`config.mk`:
```
export PLATFORM = ihp-sg13g2
export DESIGN_NAME = mem_access_stage
export DESIGN_NICKNAME = d
export VERILOG_FILES = /design/src/rtl/mem_stage_pkg.sv /design/src/rtl/byte_lane_unit.sv /design/src/rtl/mem_access_stage.sv
export SDC_FILE = /design/constraint.sdc
export NUM_CORES = 1
export LEC_CHECK = 0
export BUFFER_PORTS_ARGS = -buffer_cell sg13g2_buf_2
export CAP_MARGIN = 30
export CORE_ASPECT_RATIO = 0.5
export CORE_MARGIN = 20
export CORE_UTILIZATION = 56
export DETAILED_ROUTE_END_ITERATION = 6
export PLACE_DENSITY = 0.95
export SYNTH_ARGS = -nofsm -noshare
export SYNTH_HDL_FRONTEND = slang
export SYNTH_SLANG_ARGS = --single-unit
```
`constraint.sdc`:
```
create_clock -name clk -period 2.69 [get_ports clk]
set_input_delay 0.269 -clock clk [delete_from_list [all_inputs] [get_ports clk]]
set_output_delay 0.269 -clock clk [all_outputs]
set_load 0.02 [all_outputs]
```
`src/rtl/mem_stage_pkg.sv`:
```
// rtl/mem_stage_pkg.sv - shared types and constants for the memory access stage
// Contents:
//   state_e    FSM state encoding (IDLE=0, REQ=1, WAIT=2, DONE=3)
//   BE_WORD    byte-enable pattern for a full-word access
//   TIMEOUT_W  width of the access timeout counter
//   lane_be()  one-hot byte enable for byte lane k
package mem_stage_pkg;

    typedef enum logic [1:0] {
        ST_IDLE = 2'd0,
        ST_REQ  = 2'd1,
        ST_WAIT = 2'd2,
        ST_DONE = 2'd3
    } state_e;

    localparam logic [3:0] BE_WORD   = 4'hF;
    localparam int         TIMEOUT_W = 8;

    function automatic logic [3:0] lane_be(input logic [1:0] k);
        return 4'b0001 << k;
    endfunction

endpackage

```
`src/rtl/byte_lane_unit.sv`:
```
// rtl/byte_lane_unit.sv - combinational byte-lane steering for stores and loads
// Ports:
//   is_byte_i  1 = byte access, 0 = word access
//   st_lane_i  byte lane of the store address
//   wdata_i    store word
//   wbyte_i    store byte
//   ld_lane_i  byte lane of the load address
//   rdata_i    load word from memory
//   be_o       store byte enables
//   wdata_o    store data on the bus (byte replicated to all lanes)
//   rbyte_o    selected byte of the load word
module byte_lane_unit
    import mem_stage_pkg::*;
(
    input  logic        is_byte_i,
    input  logic [1:0]  st_lane_i,
    input  logic [31:0] wdata_i,
    input  logic [7:0]  wbyte_i,
    input  logic [1:0]  ld_lane_i,
    input  logic [31:0] rdata_i,
    output logic [3:0]  be_o,
    output logic [31:0] wdata_o,
    output logic [7:0]  rbyte_o
);

    assign be_o    = is_byte_i ? lane_be(st_lane_i) : BE_WORD;
    assign wdata_o = is_byte_i ? {4{wbyte_i}} : wdata_i;
    assign rbyte_o = rdata_i[8*ld_lane_i +: 8];

endmodule

```
`src/rtl/mem_access_stage.sv`:
```
// rtl/mem_access_stage.sv - load/store stage with req/gnt/rvalid memory port and pipeline stall
// Ports:
//   clk, rst_n                       clock, asynchronous active-low reset
//   ex_valid, mem_rd, mem_wr         EX/MEM op; rd&wr is handled as a load
//   mem_byte, addr, wdata, wbyte     access size, byte address, store data
//   stall                            hold the front of the pipeline
//   Do_Out, Dob_Out, PROHIB_MEM      registered load results and writeback cancel
//   m_req, m_we, m_addr, m_be, m_wdata, m_gnt, m_rvalid, m_rdata   data-memory port
module mem_access_stage
    import mem_stage_pkg::*;
#(
    parameter int ADDR_W  = 16,
    parameter int TIMEOUT = 255
) (
    input  logic              clk,
    input  logic              rst_n,
    input  logic              ex_valid,
    input  logic              mem_rd,
    input  logic              mem_wr,
    input  logic              mem_byte,
    input  logic [ADDR_W-1:0] addr,
    input  logic [31:0]       wdata,
    input  logic [7:0]        wbyte,
    output logic              stall,
    output logic [31:0]       Do_Out,
    output logic [7:0]        Dob_Out,
    output logic              PROHIB_MEM,
    output logic              m_req,
    output logic              m_we,
    output logic [ADDR_W-1:0] m_addr,
    output logic [3:0]        m_be,
    output logic [31:0]       m_wdata,
    input  logic              m_gnt,
    input  logic              m_rvalid,
    input  logic [31:0]       m_rdata
);

    // Counter value seen during the last permitted REQ/WAIT cycle.
    localparam logic [TIMEOUT_W-1:0] TO_LAST = TIMEOUT_W'(TIMEOUT - 1);

    state_e               state_q;
    logic [TIMEOUT_W-1:0] cnt_q;
    logic                 we_q;
    logic [ADDR_W-1:0]    addr_q;
    logic [1:0]           lane_q;
    logic [3:0]           be_q;
    logic [31:0]          wdata_q;
    logic [31:0]          do_q;
    logic [7:0]           dob_q;
    logic                 prohib_q;

    logic                 accept;
    logic                 misaligned;
    logic                 timeout_hit;
    logic [TIMEOUT_W-1:0] cnt_inc;
    logic [3:0]           blu_be;
    logic [31:0]          blu_wdata;
    logic [7:0]           blu_rbyte;

    assign accept      = ex_valid & (mem_rd | mem_wr);
    assign misaligned  = ~mem_byte & (addr[1:0] != 2'b00);
    assign timeout_hit = (cnt_q >= TO_LAST);
    assign cnt_inc     = (cnt_q == '1) ? cnt_q : cnt_q + 1'b1;

    byte_lane_unit u_lanes (
        .is_byte_i (mem_byte),
        .st_lane_i (addr[1:0]),
        .wdata_i   (wdata),
        .wbyte_i   (wbyte),
        .ld_lane_i (lane_q),
        .rdata_i   (m_rdata),
        .be_o      (blu_be),
        .wdata_o   (blu_wdata),
        .rbyte_o   (blu_rbyte)
    );

    // The accept-cycle stall is combinational so EX/MEM holds on the very first
    // cycle; it is gated by rst_n so an asserted reset silences it at once.
    assign stall = rst_n & (((state_q == ST_IDLE) & accept) |
                            (state_q == ST_REQ) | (state_q == ST_WAIT));

    assign m_req      = (state_q == ST_REQ);
    assign m_we       = m_req & we_q;
    assign m_addr     = addr_q;
    assign m_be       = be_q;
    assign m_wdata    = wdata_q;
    assign Do_Out     = do_q;
    assign Dob_Out    = dob_q;
    assign PROHIB_MEM = prohib_q;

    always_ff @(posedge clk or negedge rst_n) begin
        if (!rst_n) begin
            state_q  <= ST_IDLE;
            cnt_q    <= '0;
            we_q     <= 1'b0;
            addr_q   <= '0;
            lane_q   <= 2'b00;
            be_q     <= 4'h0;
            wdata_q  <= 32'h0;
            do_q     <= 32'h0;
            dob_q    <= 8'h0;
            prohib_q <= 1'b0;
        end else begin
            case (state_q)
                ST_IDLE: begin
                    if (accept) begin
                        cnt_q    <= '0;
                        prohib_q <= misaligned;
                        if (misaligned) begin
                            state_q <= ST_DONE;
                        end else begin
                            we_q    <= mem_wr & ~mem_rd;
                            addr_q  <= {addr[ADDR_W-1:2], 2'b00};
                            lane_q  <= addr[1:0];
                            be_q    <= blu_be;
                            wdata_q <= blu_wdata;
                            state_q <= ST_REQ;
                        end
                    end
                end
                ST_REQ: begin
                    cnt_q <= cnt_inc;
                    // A completion in the last permitted cycle beats the timeout.
                    if (m_gnt && we_q) begin
                        state_q <= ST_DONE;
                    end else if (m_gnt && m_rvalid) begin
                        do_q    <= m_rdata;
                        dob_q   <= blu_rbyte;
                        state_q <= ST_DONE;
                    end else if (timeout_hit) begin
                        do_q     <= 32'h0;
                        dob_q    <= 8'h0;
                        prohib_q <= 1'b1;
                        state_q  <= ST_DONE;
                    end else if (m_gnt) begin
                        state_q <= ST_WAIT;
                    end
                end
                ST_WAIT: begin
                    cnt_q <= cnt_inc;
                    if (m_rvalid) begin
                        do_q    <= m_rdata;
                        dob_q   <= blu_rbyte;
                        state_q <= ST_DONE;
                    end else if (timeout_hit) begin
                        do_q     <= 32'h0;
                        dob_q    <= 8'h0;
                        prohib_q <= 1'b1;
                        state_q  <= ST_DONE;
                    end
                end
                default: begin
                    // DONE: results were visible for this cycle; the old op in
                    // EX/MEM is never re-accepted from here.
                    prohib_q <= 1'b0;
                    state_q  <= ST_IDLE;
                end
            endcase
        end
    end

endmodule

```
Word level (Yosys, flattened, before mapping):

Index checks and enable logic that the tools add are counted.

* flip-flop bits (word level): 104
* input bits: 96
* logic and storage cells: 78

* add/subtract/negate cells: 1
* order comparisons: 1
* equal/unequal tests: 10
* shift-type cells: 2
* multiplexer cells: 30
* bitwise logic cells: 12
* reduce and logical (&&, ||, !) cells: 12

Operator list (number)
* 32-bit 2-to-1 mux: 5
* 32-bit one-hot mux with 2 select lines: 1
* 8-bit 2-to-1 mux: 6
* 8-bit one-hot mux with 2 select lines: 2
* 32-bit by 6-bit indexed part select with 8-bit output: 1
* 2-bit 2-to-1 mux: 8
* 2-bit inequality test (second input constant): 5
* 3-bit AND reduction: 3
* 8-bit by 1-bit adder with 8-bit output (second input constant): 1
* 8-bit == test (second input constant): 1
* 8-bit >= comparator (second input constant): 1
* 1-bit AND: 6
* 2-bit one-hot mux with 3 select lines: 1
* 2-bit nonzero test: 3
* 1-bit 2-to-1 mux: 5
* 5-bit by 1-bit inequality test with 1-bit output (second input constant): 1
* 4-bit 2-to-1 mux: 1
* 4-bit AND reduction: 1
* 1-bit by 2-bit left shift with 4-bit output (first input constant): 1
* 3-bit inequality test (second input constant): 1
* 1-bit NOT: 3
* 1-bit OR: 3
* 1-bit one-hot mux with 3 select lines: 1
* 2-bit by 1-bit == test with 1-bit output (second input constant): 1
* other kinds (5): 6

Longest topological paths before layout:

Gate-level depths: netlist of the first run.

* depth in word-level cells: 6
* gate-level depth with buffers: 8
* mapped depth without buffers: 4

Modules after synthesis:

From an unflattened synthesis of the first run, not the netlist that was laid out.

* cell total of the unflattened synthesis: 453
* area, all modules: 9092.1 sq um

Modules (own cells, without submodules)
* mem_access_stage: times used 1, cells each 360, area each 8030.7 sq um, seq. area each 5094.8 sq um
* byte_lane_unit: times used 1, cells each 93, area each 1061.4 sq um, seq. area each 0.0 sq um

Worst setup path before layout of the first run:

No wires, ideal clock.

* path kind: input-to-reg
* from: in mem_rd
* to: reg lane_q[1]
* data arrival time: 1.057 ns
* slack: 1.510 ns
* stages: 8
* path buffers: 4
* cell sequence: o21ai_1 -> buf_2 -> or2_1 -> buf_2 -> nor2_1 -> buf_4 -> buf_8 -> mux2_1

* longest elaborated chain between the ends: 3

RTL lines
* from (decl): line mem_access_stage.sv:18 `input logic mem_rd,`
* 1-bit OR: line mem_access_stage.sv:60 `assign accept = ex_valid & (mem_rd | mem_wr);`
* 1-bit AND: line mem_access_stage.sv:60
* 3-bit AND reduction (no source line)
* to (signal assigned): line mem_access_stage.sv:114 `lane_q <= addr[1:0];`
* to (decl): line mem_access_stage.sv:45 `logic [1:0] lane_q;`

Every way passes these cells.
A chain may end at the register's enable or synchronous reset.

Worst setup path after layout of the first run:

* from: reg state_q[1]
* to: reg wdata_q[25], in the netlist m_wdata[25]

* longest elaborated chain between the ends: 2

RTL lines
* from (decl): line mem_access_stage.sv:41 `state_e state_q;`
* from (signal assigned): line mem_access_stage.sv:93 `state_q <= ST_IDLE;`
* from (signal assigned): line mem_access_stage.sv:110 `state_q <= ST_DONE;`
* from (signal assigned): line mem_access_stage.sv:117 `state_q <= ST_REQ;`
* 2-bit logical NOT: line mem_access_stage.sv:104 `case (state_q)`
* 3-bit AND reduction (no source line)
* to (signal assigned): line mem_access_stage.sv:116 `wdata_q <= blu_wdata;`
* to (decl): line mem_access_stage.sv:47 `logic [31:0] wdata_q;`

Every way passes these cells.

==> out/results.ini, run 1 <==
[grt]
antenna_found_initial=0
overflow=0
grt_max_degree=17
grt_pass1_wl_um=33400
grt_pass1_vias=4499
track_usage_pct=10.1

[synthesis]
synthFlopType=dfrbpq_1
syn_area_per_cell_um2=19.9
yosysTopAreaCell=dfrbpq_1
synth_cell_type_count=30
synth_top_area_share_pct=54.4
synth-seq-cells=104
yosys_warnings=1
syn_inst=470
seq_area_frac_synth_pct=54.4
synth.area.top_cells=dfrbpq_1 54%, mux2_1 8.5%, a21o_1 5.7%
netlist_area_mm2=0.00936

[timing]
worst_slew_pin_slew_ns=0.465
skew_ns=0.00870
slew_headroom_pct=81.5
finalWorstSetupSlack_ns=1.03
setup_violations=0
hold_violations=0
drv_fanout=1
finalSetupTns_ns=0
max_freq_ghz=0.603
rsz0062_at_grt=no
fin_crit_sh_pct=61.7
fin_crit_ns=1.66
finalMaxSlewViolations=0

[floorplanning]
die_h_um=131
num_rows=23
die_area_mm2=0.0293
n_tap_cell=0
die_width_um=223
start_util_pct=59.1
core_area_mm2=0.0159
io_pins=192

[clocking]
post-cts-setup-buffers=0
worstSkewPairLatency_ns=0.30
cts.sinks=104
cts_made_buffers=17
cts_root_buffer=buf_8
cts_resized=0
cts_tree=built
cts_hold_buffers=0
path_clk_slew_ns=0.03
htreeDepth=4
clockBufferDepth=2

[drt]
ant_nets=0
viasPerCell=6.36
drc=0
wirelength_um=22900
detailedRoute.firstPassIterationCount=5
vias=4434
drtIter0Drc=301
wire_per_inst_um=32.9

[critical_path]
cp-startpoint=state_q[1]
start_kind=register
worst-setup-path-type=reg2reg
cp_data_required_time_ns=2.87
cp_max_fo=8
crit_arrival_ns=1.84
end_kind=register
reg2reg_from=state_q[1]

[cells_and_area]
diodes=0
layout-drive-gt1-share_pct=30.3
layout.cells.non_filler=697
nets=787
syn_to_final_growth_pct=25.6

[placement]
dp_cells=672
io_buffers=189
hpwl_um=18200
place_ws_ns=1.05
gp_congestion=0.598

[outcome]
violations=fanout limit
outcome=finished, violations left

[flow_run]
maxCapViolations=0

[pwr]
p_total_w=0.00689
power_density_mw_per_mm2=586
vdd_drop_max_uv=11800
power_leakage_nw=363

[worst_hold_path]
holdCritPathClass=in2reg
min_from=addr[10]

-- cell type report --
type,count,area [µm²]
Clock buffer,17,749
Clock inverter,8,43.5
Fill cell,602,4090
Inverter,42,229
Multi-Input combinational cell,281,3520
Sequential cell,104,5090
Tie cell,2,14.5
Timing Repair Buffer,243,2110
-- cells in the final DEF, fill, tap and decap left out, types with 3 or more instances in the layout --
cell type	count
o21ai_1	40
mux4_1	8
or2_1	5
nand2_1	18
buf_2	191
and2_1	5
a21oi_1	12
a221oi_1	4
dfrbpq_1	104
buf_1	52
nand3_1	18
a21o_1	42
inv_1	50
mux2_1	44
a22oi_1	13
and4_1	3
buf_16	16
nor2b_1	6
and3_1	41
nor2_1	12
-- sequential cells by signal, indices dropped and copies added (netlist names) --
register    count
state_q         2
m_be            4
we_q            1
m_addr         14
Do_Out         32
lane_q          2
PROHIB_MEM      1
m_wdata        32
cnt_q           8
Dob_Out         8
-- stage by stage --
| step | util (%) | hold WS, ns | instance area, µm² |
|---|---|---|---|
| 2_1_floorplan | - | 0.260 | 9370 |
| 3_3_place_gp | 69.2 | 0.280 | 11000 |
| 3_5_place_dp | 69.2 | 0.291 | 11000 |
| 4_1_cts | 74.2 | 0.152 | 11800 |
| 5_1_grt | 74.2 | 0.139 | 11800 |
| 6_report | 74.2 | 0.163 | 11800 |
-- critical path, cell delays in order (launching register included) --
cell and delay (ns):
dfrbpq_1 0.22, or2_1 0.23, or2_1 0.21, nor2_1 0.26
buf_1 0.19, buf_1 0.22, mux2_1 0.21
-- kinds of logic after synthesis --
| group | after synthesis | share of synthesized area, % |
|---|---|---|
| buffers and inverters | 84 | 7.89 |
| XOR/XNOR | 1 | 0.155 |
| AND/OR/NAND/NOR | 117 | 12.8 |
| flip-flops | 104 | 54.4 |
| other | 1 | 0.0775 |
| multiplexers | 52 | 11.8 |
| AO/OA/AOI/OAI | 111 | 12.9 |
-- path summary, 6_finish.rpt --
| kind | endpoint | slack (ns) | cells after the start |
|---|---|---|---|
| max in group asynchronous | m_wdata[31] | 1.69 | 4 |
| hold / removal | m_addr[10] | 0.16 | 2 |
| setup reg to reg | m_wdata[25] | 1.03 | 6 |
| hold reg to reg | m_be[0] | 0.30 | 2 |
| min in group asynchronous | Do_Out[18] | 0.21 | 1 |
| setup / recovery | m_wdata[25] | 1.03 | 6 |
-- Yosys cell counts, types with 3 or more instances --
cell	count
o21ai_1	40
buf_8	9
and3_1	41
nand3_1	18
and4_1	3
a21oi_1	12
and2_1	5
nor2_1	12
dfrbpq_1	104
mux2_1	44
buf_4	5
or2_1	5
mux4_1	8
buf_2	12
nor2b_1	6
nand2_1	18
inv_1	42
a221oi_1	4
a21o_1	42
buf_1	16
a22oi_1	13
-- routing by layer --
metal   wire length [µm]  track usage [%]
Metal5                 7                0
Metal4               872            0.434
Metal3              9510             15.1
Metal2             12600             26.0
-- report_power, final --
part	total, W	internal, W	switching (W)
Sequential	0.00337	0.00308	0.000293
Combinational	0.00218	0.00100	0.00118
Clock	0.00135	0.000899	0.000449
(Power assumes the default switching activity.)
==> inputs of run 2 (changes only) <==
--- a/config.mk
+++ b/config.mk
@@ -5,13 +5,14 @@
 export SDC_FILE = /design/constraint.sdc
 export NUM_CORES = 1
 export LEC_CHECK = 0
+export ABC_AREA = 1
 export BUFFER_PORTS_ARGS = -buffer_cell sg13g2_buf_2
 export CAP_MARGIN = 30
 export CORE_ASPECT_RATIO = 0.5
 export CORE_MARGIN = 20
-export CORE_UTILIZATION = 56
+export CORE_UTILIZATION = 46
 export DETAILED_ROUTE_END_ITERATION = 6
-export PLACE_DENSITY = 0.95
+export PLACE_DENSITY = 0.9
 export SYNTH_ARGS = -nofsm -noshare
 export SYNTH_HDL_FRONTEND = slang
 export SYNTH_SLANG_ARGS = --single-unit
==> constraint.sdc (replaced) <==
create_clock -name clk -period 1.46 [get_ports clk]
set_input_delay 0.146 -clock clk [delete_from_list [all_inputs] [get_ports clk]]
set_output_delay 0.146 -clock clk [all_outputs]
set_load 0.02 [all_outputs]
==> out/results.ini, run 2 <==
[critical_path]
start_kind=register
cp_data_required_time_ns=1.64
reg2reg_from=state_q[1]
cp_max_fo=8
worstRegToRegCells=8
crit_arrival_ns=1.50
r2r_slack_ns=0.14
end_kind=register
worst-setup-path-type=reg2reg
cp-startpoint=state_q[1]
r2r-end=Do_Out[28]

[clocking]
cts_tree=built
clockBufferDepth=2
cts.sinks=104
cts_made_buffers=17
cts_root_buffer=buf_8
htreeDepth=4
worstSkewPairLatency_ns=0.30
path_clk_slew_ns=0.03

[timing]
skew_ns=0.0150
fin_crit_sh_pct=90.4
hold_violations=0
rsz0062_at_grt=no
max_freq_ghz=0.758
drv_fanout=1
fin_crit_ns=1.32
finalSetupTns_ns=0
worst_slew_pin_slew_ns=0.240
slew_headroom_pct=90.4
finalMaxSlewViolations=0
setup_violations=0
finalWorstSetupSlack_ns=0.140

[cells_and_area]
nets=894
diodes=0
syn_to_final_growth_pct=26.8
final_cell_mix=190 x buf_2, 172 x nand2_1, 104 x dfrbpq_1
postLayoutCoreUtil_pct=61.9
final_common_cell=buf_2
layout-drive-gt1-share_pct=28.4

[grt]
grt_pass1_vias=4778
grt_max_degree=17
track_usage_pct=8.98
antenna_found_initial=0
overflow=0
grt_pass1_wl_um=34700

[synthesis]
syn_area_per_cell_um2=16.6
yosys-top-cells-count=172 x nand2_1, 104 x dfrbpq_1, 54 x a21oi_1
synth_most_common_cell=nand2_1
synth_top_area_share_pct=55.3
seq_area_frac_synth_pct=55.3
netlist_area_mm2=0.00921
synth.area.top_cells=dfrbpq_1 55%, nand2_1 14%, a21oi_1 5.3%
synth_cell_type_count=28
syn_inst=554
synthFlopType=dfrbpq_1
yosys_warnings=1
synth-seq-cells=104
yosysTopAreaCell=dfrbpq_1

[drt]
detailedRoute.firstPassIterationCount=5
wire_per_inst_um=28.8
viasPerCell=5.93
ant_nets=0
drc=0
vias=4766
wirelength_um=23200
drtIter0Drc=304

[pwr]
vdd_drop_max_uv=28000
power_leakage_nw=540
power_density_mw_per_mm2=1060
p_total_w=0.0123

[flow_run]
maxCapViolations=0

[floorplanning]
n_tap_cell=0
io_pins=192
die_width_um=240
core_area_mm2=0.0189
num_rows=25
start_util_pct=48.8
die_h_um=140
die_area_mm2=0.0336

[worst_hold_path]
whs_path_depth=3
min_from=wdata[11]
min_to=m_wdata[11]
holdCritPathClass=in2reg

[outcome]
outcome=finished, violations left
violations=fanout limit

[placement]
gp_congestion=0.545
place_ws_ns=0.173
hpwl_um=18800
io_buffers=189

-- run 2: cell types whose count changed in the layout (fill, tap and decap cells not counted), sizes merged, moves of 5 or more --
cell	before	now
nand2	19	179
a21oi	12	54
a21o	42	1
and3	41	0
nand3	18	50
mux2	44	14
buf	260	272
mux4	8	0
inv	50	44
and2	5	0
or2	5	0
-- run 2: worst max-delay path: stages (launching register included) --
cell and delay [ns]:
dfrbpq_1 0.23, inv_1 0.12, nor2_1 0.15, a21o_1 0.13
nand2_2 0.11, buf_1 0.18, buf_1 0.17, nand3_1 0.07
nand2_1 0.05
-- run 2: where the power goes --
part	switching (W)	total [W]	internal [W]
registers	0.000482	0.00613	0.00564
clock network	0.000841	0.00250	0.00166
logic	0.00228	0.00372	0.00144
-- run 2: logic make-up after synthesis --
kind of cell    share of synthesized area, %
compound gates                          11.2
other cells                           0.0788
flops                                   55.3
mux                                     2.76
simple gates                            21.5
buf+inv                                 8.82
xor+xnor                               0.315
-- run 2: area by class of cell --
class / count / area, µm²
Clock inverter: 8 / 43.5
Timing Repair Buffer: 258 / 2270
Fill cell: 939 / 7190
Multi-Input combinational cell: 379 / 3300
Clock buffer: 17 / 749
Inverter: 36 / 218
Tie cell: 2 / 14.5
Sequential cell: 104 / 5090
-- run 2: worst max path at each step --
| stage | slack (ns) | end |
|---|---|---|
| after floorplan | 0.49 | Dob_Out[0] |
| after global placement | 0.27 | Do_Out[21] |
| after detailed placement | 0.17 | Do_Out[31] |
| after CTS | 0.14 | Do_Out[31] |
| after global routing | 0.03 | Do_Out[13] |
| final | 0.14 | Do_Out[28] |
-- run 2: metal layers --
layer / share of wire, % / routed length (µm) / global-route usage, % / up-vias
Metal1: - / - / - / 2395
Metal4: 3.7 / 849 / 0.250 / 0
Metal5: 0 / 0 / 0 / -
Metal2: 59 / 13700 / 25.2 / 2191
Metal3: 37 / 8650 / 12.1 / 180
-- run 2: metrics by stage --
step | hold slack [ns] | cell area (µm²) | std cells
after floorplan | 0.243 | 9220 | 555
after global placement | 0.278 | 10800 | 776
after detailed placement | 0.281 | 10800 | 776
after CTS | 0.00440 | 11600 | 801
after global routing | 0.000527 | 11700 | 804
final | 0.0270 | 11700 | 804
-- run 2: what timing repair did --
action | CTS | global route
hold buffers | 0 | 3
resized for setup | 0 | 0
setup buffers | 0 | 0
endpoints found under the hold margin | 0 | 3
==> inputs of run 3 (changes only) <==
==> constraint.sdc (replaced) <==
create_clock -name clk -period 1.46 [get_ports clk]
set_input_delay 0.292 -clock clk [delete_from_list [all_inputs] [get_ports clk]]
set_output_delay 0.292 -clock clk [all_outputs]
set_load 0.02 [all_outputs]
==> out/results.ini, run 3 (synthesized netlist as in run 2, its figures left out) <==
[clocking]
cts_root_buffer=buf_8
htreeDepth=4
cts_made_buffers=17
cts_tree=built
path_clk_slew_ns=0.03
clockBufferDepth=2
cts.sinks=104
worstSkewPairLatency_ns=0.30

[timing]
skew_ns=0.00570
slew_headroom_pct=90.0
max_freq_ghz=0.731
hold_violations=0
fin_crit_sh_pct=93.7
finalMaxSlewViolations=0
finalSetupTns_ns=0
drv_fanout=1
rsz0062_at_grt=no
setup_violations=0
worst_slew_pin_slew_ns=0.250
fin_crit_ns=1.37

[critical_path]
end_kind=output pin
cp-startpoint=state_q[0]
crit_arrival_ns=1.08
cp_max_fo=6
reg2reg_from=state_q[1]
cp_data_required_time_ns=1.17
worst-setup-path-type=reg2out
start_kind=register

[cells_and_area]
syn_to_final_growth_pct=26.9
diodes=0
final_cell_mix=195 x buf_2, 172 x nand2_1, 103 x dfrbpq_1
nets=896
layout-drive-gt1-share_pct=29.0
finish.instance_area_mm2=0.0117
fillerInstances=935
final_common_cell=buf_2
postLayoutCoreUtil_pct=62.0

[grt]
track_usage_pct=9.05
overflow=0
antenna_found_initial=0
grt_pass1_vias=4687
grt_pass1_wl_um=34600
grt_max_degree=17

[drt]
wirelength_um=23700
vias=4854
wire_per_inst_um=29.4
drtIter0Drc=322
ant_nets=0
drc=0
viasPerCell=6.02
detailedRoute.firstPassIterationCount=4

[pwr]
p_clk_share_pct=20.3
switchingPower_w=0.00364
power_density_mw_per_mm2=1060
p_comb_share_pct=30.0
vdd_drop_max_uv=33600
power_frac_seq_pct=49.7
swShare_pct=29.4
internal_power_w=0.00876
power_leakage_nw=539

[outcome]
outcome=finished, violations left
violations=fanout limit

[placement]
hpwl_um=19100
place_area_mm2=0.0109
io_buffers=189
gp_congestion=0.538

[floorplanning]
n_tap_cell=0
die_area_mm2=0.0336
die_h_um=140
io_pins=192
die_width_um=240
start_util_pct=48.8
num_rows=25
core_area_mm2=0.0189

[flow_run]
maxCapViolations=0

[worst_hold_path]
min_from=m_rdata[27]
holdCritPathClass=in2reg

## run 3: changes by cell type in the layout (fill, tap and decap cells not counted)
cell           before  now
buf_2             190  195
dlygate4sd3_1       3    0
buf_4               3    2
buf_8               1    2
dfrbpq_1          104  103
dfrbpq_2            0    1
## run 3: critical path: stages, from the launching register on
cell and delay, ns:
dfrbpq_2 0.21, nor2_2 0.12, inv_2 0.06, nor2_2 0.11, inv_2 0.08, a21oi_1 0.09, buf_2 0.12
## run 3: area by class of cell
class                           count  area [µm²]  share of cell area, %
Clock inverter                      8        43.5                  0.372
Tie cell                            2        14.5                  0.124
Sequential cell                   104        5100                   43.6
Multi-Input combinational cell    379        3300                   28.2
Clock buffer                       17         749                   6.41
Timing Repair Buffer              260        2270                   19.4
Inverter                           36         218                   1.86
## run 3: final timing paths
check                      depth (start not counted)     endpoint  slack, ns
min in group asynchronous                          1  m_wdata[29]       0.25
hold / removal                                     3   Do_Out[27]       0.17
hold reg to reg                                    2  m_wdata[23]       0.29
setup reg to reg                                   8    Do_Out[0]       0.20
setup / recovery                                   6        stall       0.09
max in group asynchronous                          3   Do_Out[27]       0.68
## run 3: repair_timing
item | in CTS | in global routing
gates resized for setup | 0 | 1
setup buffers | 0 | 3
endpoints found under the setup margin | 0 | 1
hold buffers | 0 | 0
## run 3: routing by layer
layer	global-route usage, %	wire, µm	vias up
Metal1	-	-	2402
Metal2	25.5	13900	2237
Metal3	12.1	8570	211
Metal4	0.342	1160	4
Metal5	0	43	-
## run 3: power by group through the flow
stage / sequential (W) / combinational (W) / clock [W]
floorplan: 0.00668 / 0.00171 / 0
global placement: 0.00614 / 0.00356 / 0
detailed placement: 0.00618 / 0.00369 / 0
CTS: 0.00617 / 0.00372 / 0.00256
global route: 0.00626 / 0.00403 / 0.00266
finish: 0.00617 / 0.00372 / 0.00251
## run 3: through the flow
stage	hold WS, ns	cells	total power [W]	setup slack, ns
floorplan	0.262	555	0.00839	0.454
global placement	0.274	778	0.00970	0.187
detailed placement	0.282	778	0.00988	0.129
CTS	0.155	803	0.0124	0.0357
global route	0.144	806	0.0129	0.00639
finish	0.172	806	0.0124	0.0925
